[src/rtl/vend_sequencer.sv]
// vend_sequencer: keypad/coin vending sequencer.
// The user picks a product id, sees it for a while, then feeds coins.
// The sequencer vends with change, refunds on error or cancel, and rejects
// coins it cannot accept. All outputs come straight from registers.
module vend_sequencer #(
    parameter int unsigned PRICE       = 4,
    parameter logic [15:0] VALID_MASK  = 16'h0FFF,
    parameter int unsigned SHOW_CYCLES = 50_000_000,
    parameter int unsigned HOLD_CYCLES = 100_000_000
) (
    input  logic       clk_i,
    input  logic       rst_i,
    input  logic       key_valid_i,
    input  logic [1:0] key_row_i,
    input  logic [1:0] key_col_i,
    input  logic       coin_valid_i,
    input  logic [1:0] coin_val_i,
    input  logic       cancel_i,
    output logic [2:0] state_o,
    output logic [3:0] val_tot_o,
    output logic [1:0] row_o,
    output logic [1:0] col_o,
    output logic       vend_o,
    output logic [3:0] change_o,
    output logic       refund_o,
    output logic [3:0] refund_val_o,
    output logic       coin_reject_o
);

    typedef enum logic [2:0] {
        ST_IDLE    = 3'b000,
        ST_SHOW_ID = 3'b001,
        ST_COIN    = 3'b010,
        ST_DONE    = 3'b011,
        ST_ERR_ID  = 3'b100,
        ST_ERR_VAL = 3'b101
    } state_t;

    // Credit never exceeds the display range 0.00..2.00.
    localparam logic [4:0]  MAX_CREDIT = 5'd8;
    localparam logic [4:0]  PRICE_W    = 5'(PRICE);
    localparam logic [26:0] SHOW_LAST  = 27'(SHOW_CYCLES - 1);
    localparam logic [26:0] HOLD_LAST  = 27'(HOLD_CYCLES - 1);

    state_t      state_q, state_d;
    logic [26:0] cnt_q, cnt_d;
    logic [3:0]  val_tot_q, val_tot_d;
    logic [1:0]  row_q, row_d;
    logic [1:0]  col_q, col_d;
    logic        vend_q, vend_d;
    logic [3:0]  change_q, change_d;
    logic        refund_q, refund_d;
    logic [3:0]  refund_val_q, refund_val_d;
    logic        coin_reject_q, coin_reject_d;

    logic [2:0]  coin_amt_s;
    logic        coin_bad_s;
    logic [4:0]  new_sum_s;
    logic        counting_s;

    // Decode the coin code into its value in 0.25 units; code 11 is worth nothing.
    always_comb begin
        coin_amt_s = 3'd0;
        coin_bad_s = 1'b0;
        case (coin_val_i)
            2'b00:   coin_amt_s = 3'd1;
            2'b01:   coin_amt_s = 3'd2;
            2'b10:   coin_amt_s = 3'd4;
            default: coin_bad_s = 1'b1;
        endcase
        new_sum_s = {1'b0, val_tot_q} + {2'b00, coin_amt_s};
    end

    // Next-state and next-output logic for the transaction FSM.
    always_comb begin
        state_d       = state_q;
        val_tot_d     = val_tot_q;
        row_d         = row_q;
        col_d         = col_q;
        vend_d        = 1'b0;
        change_d      = 4'd0;
        refund_d      = 1'b0;
        refund_val_d  = 4'd0;
        coin_reject_d = 1'b0;
        case (state_q)
            ST_IDLE: begin
                coin_reject_d = coin_valid_i;
                if (key_valid_i) begin
                    row_d   = key_row_i;
                    col_d   = key_col_i;
                    state_d = ST_SHOW_ID;
                end else begin
                    state_d = ST_IDLE;
                end
            end
            ST_SHOW_ID: begin
                // Cancel wins; any coin arriving here is handed back.
                coin_reject_d = coin_valid_i;
                if (cancel_i) begin
                    state_d      = ST_IDLE;
                    val_tot_d    = 4'd0;
                    refund_d     = (val_tot_q != 4'd0);
                    refund_val_d = val_tot_q;
                end else if ((cnt_q == 27'd0) && !VALID_MASK[{row_q, col_q}]) begin
                    state_d = ST_ERR_ID;
                end else if (cnt_q == SHOW_LAST) begin
                    state_d = ST_COIN;
                end else begin
                    state_d = ST_SHOW_ID;
                end
            end
            ST_COIN: begin
                if (cancel_i) begin
                    // A coin in the same cycle as cancel is never credited.
                    state_d       = ST_IDLE;
                    val_tot_d     = 4'd0;
                    refund_d      = (val_tot_q != 4'd0);
                    refund_val_d  = val_tot_q;
                    coin_reject_d = coin_valid_i;
                end else if (coin_valid_i) begin
                    if (coin_bad_s || (new_sum_s > MAX_CREDIT)) begin
                        // Return everything the user has put in, including this coin.
                        state_d      = ST_ERR_VAL;
                        refund_d     = 1'b1;
                        refund_val_d = new_sum_s[3:0];
                    end else if (new_sum_s >= PRICE_W) begin
                        state_d   = ST_DONE;
                        val_tot_d = new_sum_s[3:0];
                        vend_d    = 1'b1;
                        change_d  = 4'(new_sum_s - PRICE_W);
                    end else begin
                        val_tot_d = new_sum_s[3:0];
                    end
                end else begin
                    state_d = ST_COIN;
                end
            end
            ST_DONE, ST_ERR_ID, ST_ERR_VAL: begin
                // Cancel and keys are ignored while a result is displayed.
                coin_reject_d = coin_valid_i;
                if (cnt_q == HOLD_LAST) begin
                    state_d   = ST_IDLE;
                    val_tot_d = 4'd0;
                end else begin
                    state_d = state_q;
                end
            end
            default: begin
                state_d   = ST_IDLE;
                val_tot_d = 4'd0;
            end
        endcase
    end

    // Dwell counter: restarts on every state change, runs only in timed states.
    always_comb begin
        counting_s = (state_q == ST_SHOW_ID) || (state_q == ST_DONE) ||
                     (state_q == ST_ERR_ID)  || (state_q == ST_ERR_VAL);
        if (state_d != state_q) begin
            cnt_d = 27'd0;
        end else if (counting_s) begin
            cnt_d = cnt_q + 27'd1;
        end else begin
            cnt_d = cnt_q;
        end
    end

    // State, counter and output registers; reset discards credit silently.
    always_ff @(posedge clk_i) begin
        if (rst_i) begin
            state_q       <= ST_IDLE;
            cnt_q         <= 27'd0;
            val_tot_q     <= 4'd0;
            row_q         <= 2'd0;
            col_q         <= 2'd0;
            vend_q        <= 1'b0;
            change_q      <= 4'd0;
            refund_q      <= 1'b0;
            refund_val_q  <= 4'd0;
            coin_reject_q <= 1'b0;
        end else begin
            state_q       <= state_d;
            cnt_q         <= cnt_d;
            val_tot_q     <= val_tot_d;
            row_q         <= row_d;
            col_q         <= col_d;
            vend_q        <= vend_d;
            change_q      <= change_d;
            refund_q      <= refund_d;
            refund_val_q  <= refund_val_d;
            coin_reject_q <= coin_reject_d;
        end
    end

    assign state_o       = state_q;
    assign val_tot_o     = val_tot_q;
    assign row_o         = row_q;
    assign col_o         = col_q;
    assign vend_o        = vend_q;
    assign change_o      = change_q;
    assign refund_o      = refund_q;
    assign refund_val_o  = refund_val_q;
    assign coin_reject_o = coin_reject_q;

endmodule

[config.mk]
export PLATFORM = asap7
export DESIGN_NAME = vend_sequencer
export DESIGN_NICKNAME = d
export VERILOG_FILES = /design/src/rtl/vend_sequencer.sv
export SDC_FILE = /design/constraint.sdc
export NUM_CORES = 1
export LEC_CHECK = 0
export BUFFER_PORTS_ARGS = -buffer_cell BUFx2_ASAP7_75t_R
export CORE_MARGIN = 0.5
export CORE_UTILIZATION = 50
export CORNER = TC
export CTS_BUF_LIST = BUFx8_ASAP7_75t_R
export DETAILED_ROUTE_END_ITERATION = 12
export MAX_ROUTING_LAYER = M5
export PLACE_DENSITY = 0.75
export RECOVER_POWER = 50
export SETUP_SLACK_MARGIN = 2.0
export SYNTH_ARGS = -nofsm -noshare
export SYNTH_HDL_FRONTEND = slang
export SYNTH_SLANG_ARGS = --single-unit
[constraint.sdc]
# times in ps, capacitances in fF
create_clock -name clk_i -period 400 [get_ports clk_i]
set_input_delay 60 -clock clk_i [delete_from_list [all_inputs] [get_ports clk_i]]
set_output_delay 60 -clock clk_i [all_outputs]
set_load 1 [all_outputs]
# Word-level counts from Yosys, hierarchy flattened
# Memory sizes are Yosys's and may differ from the RTL's. A register that Yosys moved wholly into a read port is not among the register bits.
# Index checks and enable logic that the tools add are counted.
classes:
  mux: 34
  bitwise: 4
  addsub: 3
  order_cmp: 3
  reduce_logical: 18
  eq_ne: 14
op_table:
  columns: ["cell", "count"]
  rows:
  - ["2-to-1 mux 4 bit", 11]
  - ["adder 27 x 1 -> 27 bit, second input constant", 1]
  - ["equality test 27 x 26 -> 1 bit, second input constant", 1]
  - ["equality test 27 bit, second input constant", 1]
  - ["zero test 27 bit", 1]
  - ["2-to-1 mux 3 bit", 7]
  - ["case mux 4 bit (4 select lines)", 1]
  - ["case mux 3 bit (4 select lines)", 1]
  - ["OR reduction 5 bit", 2]
  - ["2-to-1 mux 1 bit", 9]
  - ["case mux 3 bit (3 select lines)", 1]
  - ["case mux 4 bit (2 select lines)", 1]
  - ["equality test 3 x 2 -> 1 bit, second input constant", 2]
  - ["equality test 3 bit, second input constant", 2]
  - ["inequality test 3 bit, second input constant", 2]
  - ["OR reduction 3 bit", 2]
  - ["OR reduction 6 bit", 1]
  - ["adder 4 x 3 -> 5 bit", 1]
  - [">= comparator 5 x 3 -> 1 bit, second input constant", 1]
  - ["greater-than comparator 5 x 4 -> 1 bit, second input constant", 1]
  - ["less-than comparator 4 x 5 -> 1 bit, second input constant", 1]
  - ["AND reduction 5 bit", 1]
  - ["logical OR 1 bit", 4]
  - ["inequality test 2 bit, second input constant", 2]
  - ["15 further kinds", 19]
word_totals:
  ff_bits: 49
  in_bits: 11
  word_cells: 87
  memories: 1
  rom_bits: 16
  output_inout_bits: 22
mem_list:
  columns: ["name", "depth", "width", "read_ports", "rd_clocked_by_memory_dff", "wr", "line_no", "rtl"]
  rows:
  - ["(no name shown)", 16, 1, 1, 1, 0, "104", "end else if ((cnt_q == 27'd0) && !VALID_MASK[{row_q, col_q}]) begin"]

# Depth between registers and ports, before layout
# Gate-level depths: netlist of run 1.
logic_depth:
  word_depth: 11
  depth_mapped: 9
  ltp_nobuf: 6

# Worst setup path after synthesis of run 1
# OpenSTA, ideal clock, no wires.
synth_path:
  kind: "reg2reg"
  startpoint: "reg cnt_q[3]"
  endpoint: "reg cnt_q[20]"
  path_slack_ps: 60.4
  t_required_ps: 379.5
  period_less_slack_ps: 339.6
  n_path_buf: 1
  stages_incl_launch_ff: 8
  setup_ps: 20.5
  arrival_time_ps: 319.1
  path_cell_list: "DFFHQNx1 > OR4x1 > OR2x2 > AO211x2 > BUFx3 > OR5x1 > XOR2x2 > AND4x2"
synth_between:
  elab_chain_len: 7
  elab_cells_between_ends: 12
  cone_classes: "add/sub: 1; eq/ne: 3; mux: 5; reduce/logical: 3"
synth_lines:
  columns: ["item", "line_no", "rtl"]
  rows:
  - ["from (decl)", "46", "logic [26:0] cnt_q, cnt_d;"]
  - ["from (signal assigned)", "183", "cnt_q <= cnt_d;"]
  - ["equality test 27 x 26 -> 1 bit / zero test 27 bit (equally long branches)", "106, 104", null]
  - ["2-to-1 mux 2 bit / logical AND 1 bit (equally long branches)", "106, 104", null]
  - ["2-to-1 mux 3 bit", "104", null]
  - ["2-to-1 mux 3 bit", "99", "if (cancel_i) begin"]
  - ["case mux 3 bit (4 select lines)", "85", "case (state_q)"]
  - ["inequality test 3 bit", "159", "if (state_d != state_q) begin"]
  - ["OR reduction 2 bit (no line)", null, null]
# Parallel ways exist; a longest one is shown, timed or not.
# A chain may end at the register's enable or synchronous reset.

# Worst setup path after layout of run 1
layout_path:
  startpoint: "reg state_q[2] (netlist: state_o[2])"
  endpoint: "reg cnt_q[15]"
layout_between:
  elab_chain_len: 7
  elab_cells_between_ends: 18
  cone_classes: "eq/ne: 6; mux: 6; reduce/logical: 6"
layout_lines:
  columns: ["item", "line_no", "rtl"]
  rows:
  - ["from (decl)", "45", "state_t state_q, state_d;"]
  - ["from (signal assigned)", "182", "state_q <= state_d;"]
  - ["2-to-1 mux 3 bit", "126", "end else if (new_sum_s >= PRICE_W) begin"]
  - ["2-to-1 mux 3 bit", "121", "if (coin_bad_s || (new_sum_s > MAX_CREDIT)) begin"]
  - ["2-to-1 mux 3 bit", "120", "end else if (coin_valid_i) begin"]
  - ["2-to-1 mux 3 bit", "113", "if (cancel_i) begin"]
  - ["case mux 3 bit (4 select lines)", "85", null]
  - ["inequality test 3 bit", "159", null]
  - ["OR reduction 2 bit (no line)", null, null]
# Parallel ways exist; a longest one is shown, timed or not.

==> run metrics, run 1 <==
total negative slack=0 ps; Avg Cell Area, Syn=0.134 sq um; RSZ-0062 raised after global routing=false; CTS tree=built; leakage power=45.8 nW; depth of the CTS H-tree=2; row cnt=35; Final Setup Violations=0; area of the mapped netlist=45.3 sq um; Top-Level Pins=33; multi-input logic area=26.5 sq um; synth top area cells=DFFHQNx1 (32%), XNOR2x2 (5.7%), AND4x2 (4.9%); most numerous cell in the Yosys netlist=DFFHQNx1; Post-synth top cells=DFFHQNx1 (50), INVx1 (30), AND4x2 (19); ys flop type=DFFHQNx1; Worst-Skew Late Latency=50 ps; Crit path required time=439 ps; # resized after CTS=0; WL final=782 um; overall routing resource usage=11.5%; fmax=2760 MHz; outcome=completed; final net count=373; Post-DP HPWL=589 um; CTS Sinks=50; DR DRC count=0; Power Dens Cells=5640 nW/um^2; Initial Util=50.8%; CP endpoint kind=flip-flop; critical path's largest stage delay=82 ps; worst hold-check path type=primary input to flip-flop; synth warn=1; Post-synth ARST share=0%; first-pass GRT wire length=1290 um; Worst-Margin Slew=98.5 ps; cell accounting for the most synthesized area=DFFHQNx1; Hold Violations, Final=0; hold_buf cts=0; Crit Path Class=flip-flop to flip-flop; overall power=0.277 mW; Final GP Congestion=0.609; vias after detailed routing=3169; # diodes=0; Final WS setup=37.9 ps; time the worst path needs with I/O delays and setup=362 ps; root buf cell=BUFx8; Yosys top cell area share=32.2%; Max Buffers Root-to-Sink=2; arrival time worst endpoint=401 ps; Die ar.=111 sq um; Place WS=43.4 ps; filler instances=448; clock-pin slew on the worst setup and hold paths=19 ps; vias per cell=7.32; number of synthesized register bits=50; reg2reg setup slack=38 ps; CP top delay family=simple AND/OR/NAND/NOR gates; initial drt markers=81; Die Span X=10.5 um; fin crit share=90.5%; M4 WL=56 um; fraction of layout cells with a size suffix above 1=40.8%; M3 routed WL=391 um; Worst Path Max Fanout=23; slowest cell on the critical path=DFFHQNx1; Congestion Overflow GR=0; DR WL/cell=1.81 um; Post-CTS Setup Repair Bufs=0; largest net degree at the start of global routing=24; Peak VDD IR=1.70 mV; Setup crit start kind=flip-flop; sequential cell area fraction in the yosys report=32.2%; top sig layer=M5; M2 WL=317 um; DRT Pass-1 Iters=3; synth unique cells=39; cts bufs inserted=5; core outline area=89.3 sq um; number of global-route vias before repair=2888; Port Buf Inserts=32; Syn Inst Count=338; Post-DRT Antenna Nets=0; Synthesized Nets=349; area grow syn2layout=8.30%; Seq. cell area=14.6 sq um; CP Cell Sequence=BUFx2 -> AND4x1 -> OA211x2 -> OR3x1 -> AOI21x1 -> BUFx3 -> AND4x2; Buf/Inv on CP=2; Setup Skew=3.61 ps; Die Y=10.5 um; Max-Cap Viols=0; worst slew margin relative to its limit=69.2%; Slew Viols, Final=0
-- through the flow --
stage	area, sq um	hold slack [ps]	std cells	utilization, %
floorplan	45.3	54.7	338	-
detailed placement	48.0	75.5	425	53.8
global placement	48.0	75.2	425	53.8
finish	49.1	31.6	433	55.0
global route	49.1	31.3	433	55.0
CTS	49.1	30.9	433	55.0
-- layout make-up --
class	instances	share of cell area, %
multi-input combinational	228	54.0
sequential	50	29.7
timing repair buffer	40	6.15
tap	70	4.16
inverter	36	3.62
clock buffer	5	1.78
clock inverter	3	0.505
tie	1	0.0891
-- worst paths after layout --
path | to | cells after the start | from
max | cnt_q[15]$_SDFFE_PP0P_ | 7 | state_o[2]$_SDFF_PP0_
min | state_o[1]$_SDFF_PP0_ | 2 | rst_i
max reg2reg | cnt_q[15]$_SDFFE_PP0P_ | 7 | state_o[2]$_SDFF_PP0_
min reg2reg | col_o[0]$_SDFFE_PP0P_ | 2 | col_o[0]$_SDFFE_PP0P_
-- registers in the layout (all words and copies together) (netlist names), named ones only --
signal,count
val_tot_o,4
refund_val_o,4
coin_reject_o,1
col_o,2
row_o,2
vend_o,1
change_o,4
state_o,3
cnt_q,27
refund_o,1
-- metal layers --
layer | up-vias | global-route usage (%)
M1 | 1259 | -
M6 | 0 | -
M5 | 0 | 2.14
M3 | 162 | 18.1
M4 | 27 | 2.06
M7 | - | -
M2 | 1721 | 20.6
-- worst reg2reg max path, stage delays in order (launching register included) --
cell and delay [ps]:
DFFHQNx1 82, BUFx2 42, AND4x1 23, OA211x2 55
OR3x1 42, AOI21x1 15, BUFx3 38, AND4x2 55
-- report_power, final --
group,internal [mW],switching [mW],total [mW]
Sequential,0.150,0.00122,0.151
Clock,0.0463,0.0517,0.0980
Combinational,0.0118,0.0164,0.0282
-- layout by cell type, fill, tap and decap left out, types with 9 or more instances in the layout --
cell type,count
AND3x1,12
AND4x1,17
AND4x2,19
AO21x1,9
BUFx2,33
DFFHQNx1,50
INVx1,33
NAND2x1,10
NOR2x1,16
NOR3x1,9
OA211x2,9
OA21x2,17
OR2x2,9
OR3x1,14
OR4x1,17
XNOR2x2,16
-- logic make-up (layout without fill, tap and decap cells) --
family / after synthesis / in the layout / synth area share [%]
AND/OR/NAND/NOR: 143 / 143 / 32.6
AO/OA/AOI/OAI: 61 / 61 / 17.4
buffers and inverters: 59 / 84 / 9.26
flip-flops: 50 / 50 / 32.2
XOR/XNOR: 24 / 24 / 8.49
other: 1 / 1 / 0.0965
No activity file was read; power rests on OpenSTA's default activity.
==> run 2, diff against run 1 <==
Settings changed: CELL_PAD_IN_SITES_DETAIL_PLACEMENT set to 1, CELL_PAD_IN_SITES_GLOBAL_PLACEMENT set to 2, CORE_UTILIZATION 50 to 41, CTS_CLUSTER_SIZE set to 14, PLACE_DENSITY 0.75 to 0.87.
==> run metrics, run 2 (synthesized netlist as in run 1, its figures left out) <==
CTS Sinks=50; DR DRC count=0; depth of the CTS H-tree=2; Crit path required time=437 ps; Port Buf Inserts=32; # resized after CTS=0; max reg flops=27; vias after detailed routing=3154; RR Startpoint=state_o[2]$_SDFF_PP0_; # diodes=0; Reg power frac=53.8%; Initial Util=42.4%; Congestion Overflow GR=0; crit path capture=cnt_q[8]$_SDFFE_PP0P_; clock power share=35.8%; outcome=completed; Psw=0.0663 mW; Peak VDD IR=1.87 mV; Comb pwr share=10.4%; Crit Path Class=flip-flop to flip-flop; Hold Violations, Final=0; slowest cell on the critical path=DFFHQNx1; arrival time worst endpoint=413 ps; Critical path origin=state_o[2]$_SDFF_PP0_; initial drt markers=41; worst slew margin relative to its limit=66.0%; Die Y=11.5 um; CP top delay family=simple AND/OR/NAND/NOR gates; overall routing resource usage=11.0%; M2 WL=380 um; Power Dens Cells=5690 nW/um^2; worst min-delay path startpoint=rst_i; Worst-Skew Late Latency=50 ps; Final Setup Violations=0; commonest non-fill, non-tap cell in the layout=DFFHQNx1; Die ar.=133 sq um; first-pass GRT wire length=1470 um; total negative slack=0 ps; area grow syn2layout=8.65%; WL final=888 um; R2R Path End=cnt_q[8]$_SDFFE_PP0P_; largest net degree at the start of global routing=24; filler instances=703; CTS tree=built; hold depth=2; cts bufs inserted=5; clock-pin slew on the worst setup and hold paths=18 ps; Setup crit start kind=flip-flop; CP endpoint kind=flip-flop; Buf/Inv on CP=1; vias per cell=7.18; root buf cell=BUFx8; time the worst path needs with I/O delays and setup=376 ps; worst hold-check path type=primary input to flip-flop; hold_buf cts=0; CP Cell Sequence=INVx8 -> OR4x1 -> OR3x1 -> OA211x2 -> NAND3x2 -> AND4x2; M4 WL=52 um; Worst-Margin Slew=109 ps; reg2reg setup slack=24 ps; DR WL/cell=2.02 um; Cell Int Power=0.214 mW; Max-Cap Viols=0; DRT Pass-1 Iters=4; Slew Viols, Final=0; Post-DP HPWL=670 um; core outline area=107 sq um; FF-to-FF path depth=6; switch share=23.6%; leakage power=45.7 nW; critical path depth in cells=6; Largest Register=cnt_q; commonest non-fill, non-tap cells in the layout=DFFHQNx1 (50), INVx1 (35), BUFx2 (33), AND4x2 (19); RSZ-0062 raised after global routing=false; row cnt=38; Top-Level Pins=33; fin crit share=93.9%; Post-DRT Antenna Nets=0; critical path's largest stage delay=98 ps; Die Span X=11.5 um; Final GP Congestion=0.628; Max Buffers Root-to-Sink=2; M3 routed WL=438 um; Post-CTS Setup Repair Bufs=0; fmax=2660 MHz; fraction of layout cells with a size suffix above 1=40.2%; final net count=374; Worst Path Max Fanout=23; number of global-route vias before repair=3013; Layout Utilization=46.1%; Setup Skew=3.34 ps
run 2: cell count changes in the layout (fill, tap and decap cells not counted), sizes merged:
cell / change
BUF: +2
INV: -2
run 2: metrics by stage:
step | cell area [sq um] | total power, mW | worst slack, ps | std cells | hold WS, ps
6_report | 49.3 | 0.280 | 24.3 | 439 | 31.5
5_1_grt | 49.3 | 0.287 | 18.0 | 439 | 30.8
4_1_cts | 49.4 | 0.283 | 31.5 | 439 | 30.4
3_5_place_dp | 48.3 | 0.186 | 26.7 | 432 | 76.2
3_3_place_gp | 48.3 | 0.185 | 35.3 | 432 | 76.3
2_1_floorplan | 45.3 | 0.180 | 60.4 | 338 | 54.7
run 2: layer usage:
metal,vias up,part of all wire [%],global-route usage [%]
M7,-,0,-
M4,24,5.9,1.77
M6,0,0,-
M1,1260,-,-
M5,0,2.0,2.10
M2,1733,43,20.2
M3,137,49,17.0
run 2: cell type report:
| class | count | area (sq um) | area share [%] |
|---|---|---|---|
| multi-input cells | 228 | 26.5 | 53.8 |
| flip-flops and latches | 50 | 14.6 | 29.6 |
| repair buffers | 41 | 3.11 | 6.31 |
| well taps | 76 | 2.22 | 4.50 |
| inverters | 36 | 1.68 | 3.40 |
| clock buffers | 6 | 1.05 | 2.13 |
| clock inverters | 1 | 0.0729 | 0.148 |
| tie cells | 1 | 0.0437 | 0.0888 |
run 2: power by group through the flow:
stage	clock [mW]	combinational (mW)	sequential, mW
after floorplan	0	0.0234	0.156
after global placement	0	0.0290	0.156
after detailed placement	0	0.0292	0.156
after CTS	0.102	0.0293	0.151
after global routing	0.106	0.0306	0.151
final	0.100	0.0292	0.151
run 2: worst min-delay path by stage:
stage / endpoint / slack (ps)
2_1_floorplan: state_o[1]$_SDFF_PP0_ / 55
3_3_place_gp: col_o[0]$_SDFFE_PP0P_ / 76
3_5_place_dp: col_o[0]$_SDFFE_PP0P_ / 76
4_1_cts: state_o[1]$_SDFF_PP0_ / 30
5_1_grt: state_o[1]$_SDFF_PP0_ / 31
6_report: state_o[1]$_SDFF_PP0_ / 31
